===== config.mk =====
export PLATFORM = ihp-sg13g2
export DESIGN_NAME = tx_arbiter_flat
export DESIGN_NICKNAME = d
export VERILOG_FILES = /design/src/rtl/router_pkg.sv /design/src/rtl/tx_arbiter_if.sv /design/src/rtl/rr_picker.sv /design/src/rtl/tx_arbiter.sv /design/src/flat_wrapper.sv
export SDC_FILE = /design/constraint.sdc
export NUM_CORES = 1
export LEC_CHECK = 0
export ABC_AREA = 1
export BUFFER_PORTS_ARGS = -buffer_cell sg13g2_buf_2
export CAP_MARGIN = 5
export CORE_AREA = 20 20 162 165
export DETAILED_ROUTE_END_ITERATION = 16
export DIE_AREA = 0 0 182 185
export GPL_TIMING_DRIVEN = 0
export PLACE_DENSITY = 0.82
export SLEW_MARGIN = 20
export SYNTH_ARGS = -nofsm -noshare
export SYNTH_HDL_FRONTEND = slang
export SYNTH_SLANG_ARGS = --single-unit
export TNS_END_PERCENT = 100

===== constraint.sdc =====
create_clock -name Clk_S -period 1.5 [get_ports Clk_S]
set_input_delay 0.075 -clock Clk_S [delete_from_list [all_inputs] [get_ports Clk_S]]
set_output_delay 0.075 -clock Clk_S [all_outputs]
set_load 0.01 [all_outputs]

===== src/rtl/router_pkg.sv =====
`default_nettype none
// +----------------------------------------------------------------------------+
// | Module      : router_pkg                                                   |
// | Description : Shared router definitions: packet width, transmit arbiter    |
// |               FSM states and the default transmitter accept timeout.       |
// | Revision    : 1.0  initial release                                         |
// +----------------------------------------------------------------------------+
package router_pkg;

  // Width of one router packet as carried to the serial transmitter.
  localparam int PKT_W = 55;

  // Default number of SEND cycles allowed before the transmitter must accept.
  localparam int ACC_TIMEOUT_DEF = 15;

  // Transmit arbiter states.
  typedef enum logic [1:0] {
    IDLE = 2'd0,
    SEND = 2'd1,
    XMIT = 2'd2
  } arb_state_e;

endpackage : router_pkg
`default_nettype wire


===== src/rtl/tx_arbiter_if.sv =====
`default_nettype none
// +----------------------------------------------------------------------------+
// | Module      : tx_arbiter_if                                                |
// | Description : Bundle between router queues / transmitter and tx_arbiter.   |
// |   req, req_data, port_en : per-port requests, packets and enables         |
// |   ack                    : one-hot packet-latched pulse back to the ports |
// |   TX_Data, TX_Data_Valid : packet and start request to the transmitter    |
// |   TX_Ready               : transmitter idle / will accept                 |
// |   busy, gnt_idx, tx_err  : arbiter status                                 |
// |   modport slave  : arbiter side;  modport master : queues + transmitter   |
// | Revision    : 1.0  initial release                                         |
// +----------------------------------------------------------------------------+
interface tx_arbiter_if
  import router_pkg::*;
#(
  parameter int N = 4
) ();

  localparam int IDX_W = $clog2(N);

  logic [N-1:0]       req;
  logic [N*PKT_W-1:0] req_data;
  logic [N-1:0]       port_en;
  logic [N-1:0]       ack;
  logic [PKT_W-1:0]   TX_Data;
  logic               TX_Data_Valid;
  logic               TX_Ready;
  logic               busy;
  logic [IDX_W-1:0]   gnt_idx;
  logic               tx_err;

  modport slave (
    input  req, req_data, port_en, TX_Ready,
    output ack, TX_Data, TX_Data_Valid, busy, gnt_idx, tx_err
  );

  modport master (
    output req, req_data, port_en, TX_Ready,
    input  ack, TX_Data, TX_Data_Valid, busy, gnt_idx, tx_err
  );

endinterface : tx_arbiter_if
`default_nettype wire


===== src/rtl/rr_picker.sv =====
`default_nettype none
// +----------------------------------------------------------------------------+
// | Module      : rr_picker                                                    |
// | Description : Combinational round-robin pick. Returns the first set bit   |
// |               of elig at or above ptr, wrapping modulo N.                  |
// |   elig  : eligible requesters                                            |
// |   ptr   : highest-priority index                                         |
// |   found : at least one requester eligible                                |
// |   idx   : chosen index (0 when nothing is found)                         |
// | Revision    : 1.0  initial release                                         |
// +----------------------------------------------------------------------------+
module rr_picker #(
  parameter int N     = 4,
  parameter int IDX_W = $clog2(N)
) (
  input  wire logic [N-1:0]     elig,
  input  wire logic [IDX_W-1:0] ptr,
  output logic                  found,
  output logic [IDX_W-1:0]      idx
);

  // One extra bit so ptr + offset never overflows before the modulo step.
  localparam logic [IDX_W:0] c_N = (IDX_W+1)'(N);

  logic [IDX_W:0] w_pos;

  always_comb begin
    found = 1'b0;
    idx   = '0;
    w_pos = '0;
    for (int i = 0; i < N; i++) begin
      w_pos = {1'b0, ptr} + (IDX_W+1)'(i);
      if (w_pos >= c_N) begin
        w_pos = w_pos - c_N;
      end
      if (!found && elig[w_pos[IDX_W-1:0]]) begin
        found = 1'b1;
        idx   = w_pos[IDX_W-1:0];
      end
    end
  end

endmodule : rr_picker
`default_nettype wire


===== src/rtl/tx_arbiter.sv =====
`default_nettype none
// +----------------------------------------------------------------------------+
// | Module      : tx_arbiter                                                   |
// | Description : Round-robin arbiter sharing one serial transmitter among N  |
// |               router output queues. Latches the winner's packet, drives   |
// |               the TX handshake until the frame ends, then re-arbitrates.  |
// |   Clk_S : clock (rising edge)                                            |
// |   Rst_n : asynchronous active-low reset                                  |
// |   bus   : tx_arbiter_if.slave (requests, packets, TX handshake, status)  |
// | Revision    : 1.0  initial release                                         |
// +----------------------------------------------------------------------------+
module tx_arbiter
  import router_pkg::*;
#(
  parameter int N           = 4,
  parameter int IDX_W       = $clog2(N),
  parameter int ACC_TIMEOUT = ACC_TIMEOUT_DEF
) (
  input  wire logic   Clk_S,
  input  wire logic   Rst_n,
  tx_arbiter_if.slave bus
);

  localparam int             c_CNT_W    = 8;
  localparam logic [c_CNT_W-1:0] c_TO_LAST  = c_CNT_W'(ACC_TIMEOUT - 1);
  localparam logic [IDX_W-1:0]   c_LAST_IDX = IDX_W'(N - 1);

  arb_state_e           state_q, state_d;
  logic [N-1:0]         ack_q, ack_d;
  logic [PKT_W-1:0]     data_q, data_d;
  logic                 valid_q, valid_d;
  logic                 busy_q, busy_d;
  logic [IDX_W-1:0]     gnt_q, gnt_d;
  logic [IDX_W-1:0]     ptr_q, ptr_d;
  logic                 err_q, err_d;
  logic [c_CNT_W-1:0]   cnt_q, cnt_d;

  logic [N-1:0]         w_elig;
  logic                 w_found;
  logic [IDX_W-1:0]     w_pick;
  logic [PKT_W-1:0]     w_pick_data;
  logic [IDX_W-1:0]     w_gnt_next;

  assign w_elig = bus.req & bus.port_en;

  rr_picker #(
    .N     (N),
    .IDX_W (IDX_W)
  ) u_picker (
    .elig  (w_elig),
    .ptr   (ptr_q),
    .found (w_found),
    .idx   (w_pick)
  );

  // Packet of the current round-robin winner.
  always_comb begin
    w_pick_data = '0;
    for (int i = 0; i < N; i++) begin
      if (w_pick == IDX_W'(i)) begin
        w_pick_data = bus.req_data[i*PKT_W +: PKT_W];
      end
    end
  end

  // Priority moves to the port after the one just served.
  assign w_gnt_next = (gnt_q == c_LAST_IDX) ? '0 : gnt_q + 1'b1;

  always_comb begin
    state_d = state_q;
    ack_d   = '0;
    data_d  = data_q;
    valid_d = valid_q;
    gnt_d   = gnt_q;
    ptr_d   = ptr_q;
    err_d   = err_q;
    cnt_d   = cnt_q;
    unique case (state_q)
      IDLE: begin
        // Granting only while the transmitter is idle keeps TX_Data stable
        // for the whole frame.
        if (bus.TX_Ready && w_found) begin
          data_d        = w_pick_data;
          gnt_d         = w_pick;
          ack_d[w_pick] = 1'b1;
          valid_d       = 1'b1;
          cnt_d         = '0;
          state_d       = SEND;
        end
      end
      SEND: begin
        cnt_d = cnt_q + 1'b1;
        if (!bus.TX_Ready) begin
          valid_d = 1'b0;
          state_d = XMIT;
        end else if (cnt_q == c_TO_LAST) begin
          // Transmitter never took the packet; it was already acked, so it
          // is dropped and the fault is remembered until reset.
          valid_d = 1'b0;
          err_d   = 1'b1;
          ptr_d   = w_gnt_next;
          state_d = IDLE;
        end
      end
      XMIT: begin
        if (bus.TX_Ready) begin
          ptr_d   = w_gnt_next;
          state_d = IDLE;
        end
      end
      default: begin
        state_d = IDLE;
      end
    endcase
    busy_d = (state_d != IDLE);
  end

  always_ff @(posedge Clk_S or negedge Rst_n) begin
    if (!Rst_n) begin
      state_q <= IDLE;
      ack_q   <= '0;
      data_q  <= '0;
      valid_q <= 1'b0;
      busy_q  <= 1'b0;
      gnt_q   <= '0;
      ptr_q   <= '0;
      err_q   <= 1'b0;
      cnt_q   <= '0;
    end else begin
      state_q <= state_d;
      ack_q   <= ack_d;
      data_q  <= data_d;
      valid_q <= valid_d;
      busy_q  <= busy_d;
      gnt_q   <= gnt_d;
      ptr_q   <= ptr_d;
      err_q   <= err_d;
      cnt_q   <= cnt_d;
    end
  end

  assign bus.ack           = ack_q;
  assign bus.TX_Data       = data_q;
  assign bus.TX_Data_Valid = valid_q;
  assign bus.busy          = busy_q;
  assign bus.gnt_idx       = gnt_q;
  assign bus.tx_err        = err_q;

endmodule : tx_arbiter
`default_nettype wire


===== src/flat_wrapper.sv =====
// flat-port wrapper written by rule: the top's interface ports become plain ports
module tx_arbiter_flat import router_pkg::*;
#(
  parameter int N           = 4,
  parameter int IDX_W       = $clog2(N),
  parameter int ACC_TIMEOUT = ACC_TIMEOUT_DEF
)
  (Clk_S, Rst_n, bus_req, bus_req_data, bus_port_en, bus_TX_Ready, bus_ack, bus_TX_Data, bus_TX_Data_Valid, bus_busy, bus_gnt_idx, bus_tx_err);
  tx_arbiter_if #(.N(N)) bus_i ();
  input  wire logic Clk_S;
  input  wire logic Rst_n;
  input wire logic [$bits(bus_i.req)-1:0] bus_req;
  input wire logic [$bits(bus_i.req_data)-1:0] bus_req_data;
  input wire logic [$bits(bus_i.port_en)-1:0] bus_port_en;
  input wire logic [$bits(bus_i.TX_Ready)-1:0] bus_TX_Ready;
  output wire logic [$bits(bus_i.ack)-1:0] bus_ack;
  output wire logic [$bits(bus_i.TX_Data)-1:0] bus_TX_Data;
  output wire logic [$bits(bus_i.TX_Data_Valid)-1:0] bus_TX_Data_Valid;
  output wire logic [$bits(bus_i.busy)-1:0] bus_busy;
  output wire logic [$bits(bus_i.gnt_idx)-1:0] bus_gnt_idx;
  output wire logic [$bits(bus_i.tx_err)-1:0] bus_tx_err;
  assign bus_i.req = bus_req;
  assign bus_i.req_data = bus_req_data;
  assign bus_i.port_en = bus_port_en;
  assign bus_i.TX_Ready = bus_TX_Ready;
  assign bus_ack = bus_i.ack;
  assign bus_TX_Data = bus_i.TX_Data;
  assign bus_TX_Data_Valid = bus_i.TX_Data_Valid;
  assign bus_busy = bus_i.busy;
  assign bus_gnt_idx = bus_i.gnt_idx;
  assign bus_tx_err = bus_i.tx_err;
  tx_arbiter #(.N(N), .IDX_W(IDX_W), .ACC_TIMEOUT(ACC_TIMEOUT)) u_core (.Clk_S(Clk_S), .Rst_n(Rst_n), .bus(bus_i));
endmodule

==> flow_summary_export.csv, run 1 <==
group,metric,value,unit
worst_setup_path,crit_buf_inv,9,
final_layout,drive_gt1_share,48.0,%
logic_synthesis,ys_seq_elements,76,
die,initial_core_util,48.9,%
run_status,failed_checks,"fanout limit, setup timing",
sta,hold_viol_final,0,
logic_synthesis,ys_warn_count,1,
sta,setup_ws,-0.252,ns
final_layout,seqCellArea,3720,um^2
die,num_io_pins,295,
clock_network,cts_buffers,17,
global_routing,first_global_vias,6437,
placement,dpl_worst_slack,-1.01,ns
drt,routed_wl,34.9,mm
worst_hold_path,min_path_cells,3,
worst_setup_path,critPathRequiredTime,1.67,ns
final_layout,layout_commonest_cell,"buf_2",
final_layout,fin_nets,1364,
drt,wl_metal3,15.2,mm
drt,wl_per_cell,30.7,um
drt,drt-metal2-wl,17.5,mm
die,die_x,182,um
worst_setup_path,r2r_start,"u_core.ptr_q[0]",
clock_network,cts_tree,"built",
worst_setup_path,r2r_end,"u_core.bus.TX_Data[46]",
global_routing,grt_max_degree,17,
clock_network,clk_pin_slew,0.03,ns
placement,dpl.hpwl,27.8,mm
worst_setup_path,cp.arrival,1.92,ns
die,nWellTaps,0,
die,rows,37,
global_routing,grt_pass1_wl,49.6,mm
drt,drt-vias-per-instance,5.79,
final_layout,synthToLayoutAreaGrowth,55.5,%
clock_network,root_buffer,"buf_8",
global_routing,grt.overflow.total,0,
sta,worstMarginPinSlew,0.257,ns
final_layout,diodes,0,
sta,setup_viol,58,
logic_synthesis,syn_area,9680,um^2
worst_hold_path,min_from,"bus_req_data[46]",
drt,ant_nets,0,
logic_synthesis,synth-seq-area-share,38.5,%
die,die-height,185,um
global_routing,grt_util_all_layers,13.5,%
worst_hold_path,worstHoldPathType,"input pin to register",
worst_setup_path,cp_max_fo,8,
sta,timing.final.max_slew_violations,0,
worst_setup_path,rrSetupSlack,-0.25,ns
logic_synthesis,avgSynthCellArea,13.4,um^2
placement,gp_congestion,0.635,
drt,firstDrtPassIters,5,
clock_network,clockBufferDepth,2,
final_layout,fillCellCount,889,
clock_network,clkSinkCount,76,
worst_setup_path,cp_slowest_stage_delay,0.19,ns
worst_setup_path,critPathTopFamily,"buffers and inverters",
sta,fin_crit,1.75,ns
worst_setup_path,cp_common_cell,"buf_8",
worst_setup_path,worstRegToRegCells,17,
sta,fin_worst_skew,0.00538,ns
die,coreArea,19800,um^2
die,die_area,33700,um^2
sta,min_period_over_period,117,%
job,cap_violations,0,
clock_network,h-tree-depth,4,
sta,drv_fanout,1,
worst_setup_path,cp-end-kind,"register",
sta,slew-limit-headroom,89.7,%
global_routing,antenna_found_initial,0,
run_status,status,"complete, but fails checks",
worst_setup_path,crit_chain,"buf_8 > buf_16 > xor2_1 > buf_1 > nand2_2 > nand2_2 > o21ai_1 > nand3_1 > buf_8 > buf_16 > buf_2 > buf_8 > nor2_1 > buf_2 > buf_8 > a21oi_1 > a21oi_1",
sta,rsz0062_at_grt,"yes",
logic_synthesis,ys_types,27,
logic_synthesis,synth_nets,952,
worst_hold_path,min_to,"u_core.bus.TX_Data[46]",
sta,fmax,0.571,GHz
final_layout,multiInputGateArea,5340,um^2
logic_synthesis,syn_inst,721,
final_layout,final_cell_mix,"buf_2 (333), nand3_1 (167), nand2_1 (95), nor2_1 (87), dfrbpq_1 (75)",
worst_setup_path,slowest_stage,"dfrbpq_2",
clock_network,insertion_delay,0.29,ns
drt,metal4_length,2.15,mm
drt,drt-initial-drc-count,450,
drt,dr_total_vias,6574,
drt,drc_errors,0,
worst_setup_path,path_class,"register to register",
worst_setup_path,start_kind,"register",
placement,port_buffers,294,
-- cell usage after synthesis, drive strengths merged --
library cell | number | area, um^2
buf | 51 | 744
nand2 | 133 | 1030
a21oi | 54 | 626
inv | 20 | 120
nand3 | 167 | 1520
a21o | 1 | 12.7
nor3 | 12 | 131
nor2b | 64 | 581
xor2 | 2 | 29.0
dfrbpq | 76 | 3720
and3 | 1 | 12.7
nor4 | 2 | 21.8
xnor2 | 1 | 14.5
nor2 | 118 | 947
nand4 | 1 | 10.9
nand2b | 6 | 54.4
o21ai | 12 | 109
-- registers in the layout, summed over array words and instances (netlist names) --
signal                    cells
u_core.bus.TX_Data           55
u_core.cnt_q                  8
u_core.bus.ack                4
u_core.bus.gnt_idx            2
u_core.ptr_q                  2
u_core.state_q                2
u_core.bus.TX_Data_Valid      1
u_core.bus.busy               1
u_core.bus.tx_err             1
-- cell families after synthesis --
kind of cell / count (synthesis) / share of synthesized area [%]
AOI/OAI and AO/OA: 67 / 7.72
buffers and inverters: 71 / 8.92
and+or+nand+nor: 504 / 44.4
xor gates and xnor gates: 3 / 0.450
DFF: 76 / 38.5
-- worst max-delay path by stage --
stage / startpoint / endpoint / slack, ns / cells past startpoint
5_1_grt: u_core.ptr_q[0] / u_core.bus.TX_Data[5] / -0.38 / 18
3_5_place_dp: u_core.ptr_q[0] / u_core.bus.TX_Data[7] / -1.01 / 17
3_3_place_gp: u_core.ptr_q[0] / u_core.bus.TX_Data[7] / -0.09 / 12
4_1_cts: u_core.ptr_q[0] / u_core.bus.TX_Data[30] / -0.23 / 18
2_1_floorplan: u_core.ptr_q[0] / u_core.bus.TX_Data[5] / 0.11 / 15
6_report: u_core.ptr_q[0] / u_core.bus.TX_Data[46] / -0.25 / 17
-- final cells by class --
type / instances / area share (%)
Inverter: 20 / 0.892
Buffer: 51 / 5.97
Sequential cell: 76 / 24.7
Timing Repair Buffer: 393 / 27.8
Multi-Input combinational cell: 574 / 35.5
Clock buffer: 17 / 4.98
Clock inverter: 4 / 0.145
-- through the flow --
step	hold slack [ns]	utilization [%]	cell area, um^2	TNS, ns	instances
3_5_place_dp	0.277	64.6	12800	-52.01	1077
3_3_place_gp	0.272	62.3	12300	-2.04	1015
4_1_cts	0.00897	75.2	14900	-10.83	1129
6_report	0.0409	76.0	15100	-11.91	1135
5_1_grt	0.0156	76.0	15100	-19.23	1135
2_1_floorplan	0.172	-	9680	0	721
-- what timing repair did --
item / in CTS / in global routing
setup buffers: 22 / 6
setup endpoints to repair: 66 / 66
hold endpoints to repair: 9 / 0
hold buffers: 9 / 0
gates resized for setup: 162 / 25
pin swaps: 22 / 13
-- layer usage --
metal / track usage (%) / share of wire (%) / vias to the layer above
Metal1: - / - / 3268
Metal2: 34.7 / 50 / 2956
Metal3: 20.6 / 43 / 347
Metal4: 0.475 / 6.2 / 3
Metal5: 0 / 0.032 / -
-- worst min-delay path: cells and delay by family --
family                 cells  cell delay [ns]
buffers and inverters      1             0.06
AO/OA/AOI/OAI              2             0.17
Power of run 1 is left out: the tool's default activity adds up to more than one toggle a clock period on the data nets, which glitch-free logic cannot reach.
==> run 2: changes to the inputs <==
--- a/config.mk
+++ b/config.mk
@@ -13,6 +13,7 @@
 export DIE_AREA = 0 0 182 185
 export GPL_TIMING_DRIVEN = 0
 export PLACE_DENSITY = 0.82
+export REMOVE_ABC_BUFFERS = 1
 export SLEW_MARGIN = 20
 export SYNTH_ARGS = -nofsm -noshare
 export SYNTH_HDL_FRONTEND = slang
==> flow_summary_export.csv, run 2 (synthesized netlist as in run 1, its figures left out) <==
group,metric,value,unit
die,die-height,185,um
final_layout,largest_reg_flops,55,
run_status,status,"complete, but fails checks",
worst_setup_path,cp-end-kind,"register",
sta,worstMarginPinSlew,0.264,ns
final_layout,fin_area,15400,um^2
clock_network,clkSinkCount,76,
global_routing,grt_max_degree,17,
sta,fin_worst_skew,0.00535,ns
sta,slew-limit-headroom,89.5,%
global_routing,first_global_vias,6324,
drt,dr_total_vias,6665,
run_status,failed_checks,"fanout limit, setup timing",
final_layout,fin_nets,1362,
global_routing,grt_util_all_layers,12.9,%
sta,fmax,0.533,GHz
final_layout,final_cell_mix,"buf_2 (314), nand3_1 (167), nand2_1 (85), nor2_1 (83), dfrbpq_1 (74)",
sta,min_period_over_period,125,%
sta,fin_crit,1.87,ns
clock_network,cts_tree,"built",
worst_setup_path,start_kind,"register",
sta,hold_viol_final,0,
sta,setup_ws,-0.375,ns
global_routing,grt_pass1_wl,47.9,mm
die,rows,37,
worst_setup_path,cp_max_fo,5,
global_routing,grt.overflow.total,0,
worst_hold_path,worstHoldPathType,"input pin to register",
final_layout,multiInputGateArea,5400,um^2
final_layout,stdcell_count,1133,
die,die_x,182,um
clock_network,clockBufferDepth,2,
worst_setup_path,path_class,"register to register",
drt,drt-vias-per-instance,5.88,
placement,gp_congestion,0.631,
die,initial_core_util,48.9,%
final_layout,diodes,0,
clock_network,root_buffer,"buf_8",
placement,placed_cell_area,12300,um^2
clock_network,insertion_delay,0.29,ns
job,cap_violations,0,
clock_network,cts_buffers,17,
global_routing,antenna_found_initial,0,
sta,drv_fanout,1,
die,nWellTaps,0,
die,coreArea,19800,um^2
sta,setup_viol,63,
placement,dpl.hpwl,26.0,mm
final_layout,synthToLayoutAreaGrowth,59.5,%
final_layout,fillCellCount,818,
drt,drc_errors,0,
drt,drt-initial-drc-count,461,
sta,setup-tns-final,-17.86,ns
placement,dp.cells,1054,
final_layout,layout_commonest_cell,"buf_2",
drt,ant_nets,0,
placement,port_buffers,294,
worst_setup_path,cp.arrival,2.05,ns
die,die_area,33700,um^2
drt,wl_per_cell,30.7,um
drt,routed_wl,34.7,mm
final_layout,drive_gt1_share,48.4,%
die,num_io_pins,295,
clock_network,h-tree-depth,4,
final_layout,final_core_util,77.9,%
worst_setup_path,critPathRequiredTime,1.67,ns
sta,timing.final.max_slew_violations,0,
clock_network,clk_pin_slew,0.03,ns
drt,firstDrtPassIters,5,
sta,rsz0062_at_grt,"yes",
final_layout,seqCellArea,3730,um^2
[run 2: routing by layer]
layer | vias up | wire, um | track usage, % | part of all wire, %
Metal1 | 3274 | - | - | -
Metal2 | 3070 | 18000 | 33.0 | 52
Metal3 | 308 | 14600 | 19.7 | 42
Metal4 | 13 | 2070 | 0.516 | 6.0
Metal5 | - | 79 | 0.0517 | 0.23
[run 2: critical path, stage by stage, from the launching register on]
cell	delay (ns)
dfrbpq_2	0.20
buf_2	0.10
buf_8	0.07
nand3_1	0.11
nand3_1	0.09
nand2_2	0.10
nand3_1	0.08
nor2b_2	0.22
buf_8	0.13
buf_16	0.07
nor2_2	0.05
buf_8	0.09
buf_16	0.08
buf_1	0.08
nand2_2	0.03
nand3_1	0.11
nor2b_1	0.10
nor2_2	0.04
[run 2: final timing paths]
check,start,endpoint,slack (ns),depth (start not counted)
setup / recovery,u_core.ptr_q[0],u_core.bus.TX_Data[51],-0.37,17
hold / removal,bus_req_data[48],u_core.bus.TX_Data[48],0.01,3
setup reg to reg,u_core.ptr_q[0],u_core.bus.TX_Data[51],-0.37,17
hold reg to reg,u_core.bus.tx_err,u_core.bus.tx_err,0.28,1
max in group asynchronous,Rst_n,u_core.state_q[0],0.57,5
min in group asynchronous,Rst_n,u_core.bus.TX_Data[9],0.20,2
[run 2: cell type report]
type / count / area share, %
repair buffers: 442 / 34.9
inverters: 20 / 0.964
clock buffers: 17 / 4.86
multi-input cells: 574 / 35.0
flip-flops and latches: 76 / 24.1
clock inverters: 4 / 0.141
[run 2: timing repair]
action / in CTS / in global routing
hold endpoints to repair: 4 / 2
hold buffers: 4 / 2
gates resized for setup: 182 / 103
setup buffers: 27 / 27
pin swaps: 18 / 29
endpoints found under the setup margin: 66 / 63
[run 2: per-stage QoR]
stage	worst slack, ns	hold slack, ns
finish	-0.375	0.0130
global placement	-3.63	0.272
floorplan	-1.82	0.172
CTS	-0.247	0.000105
detailed placement	-1.20	0.275
global route	-0.463	0.00121
Power of run 2 is left out for the same reason.
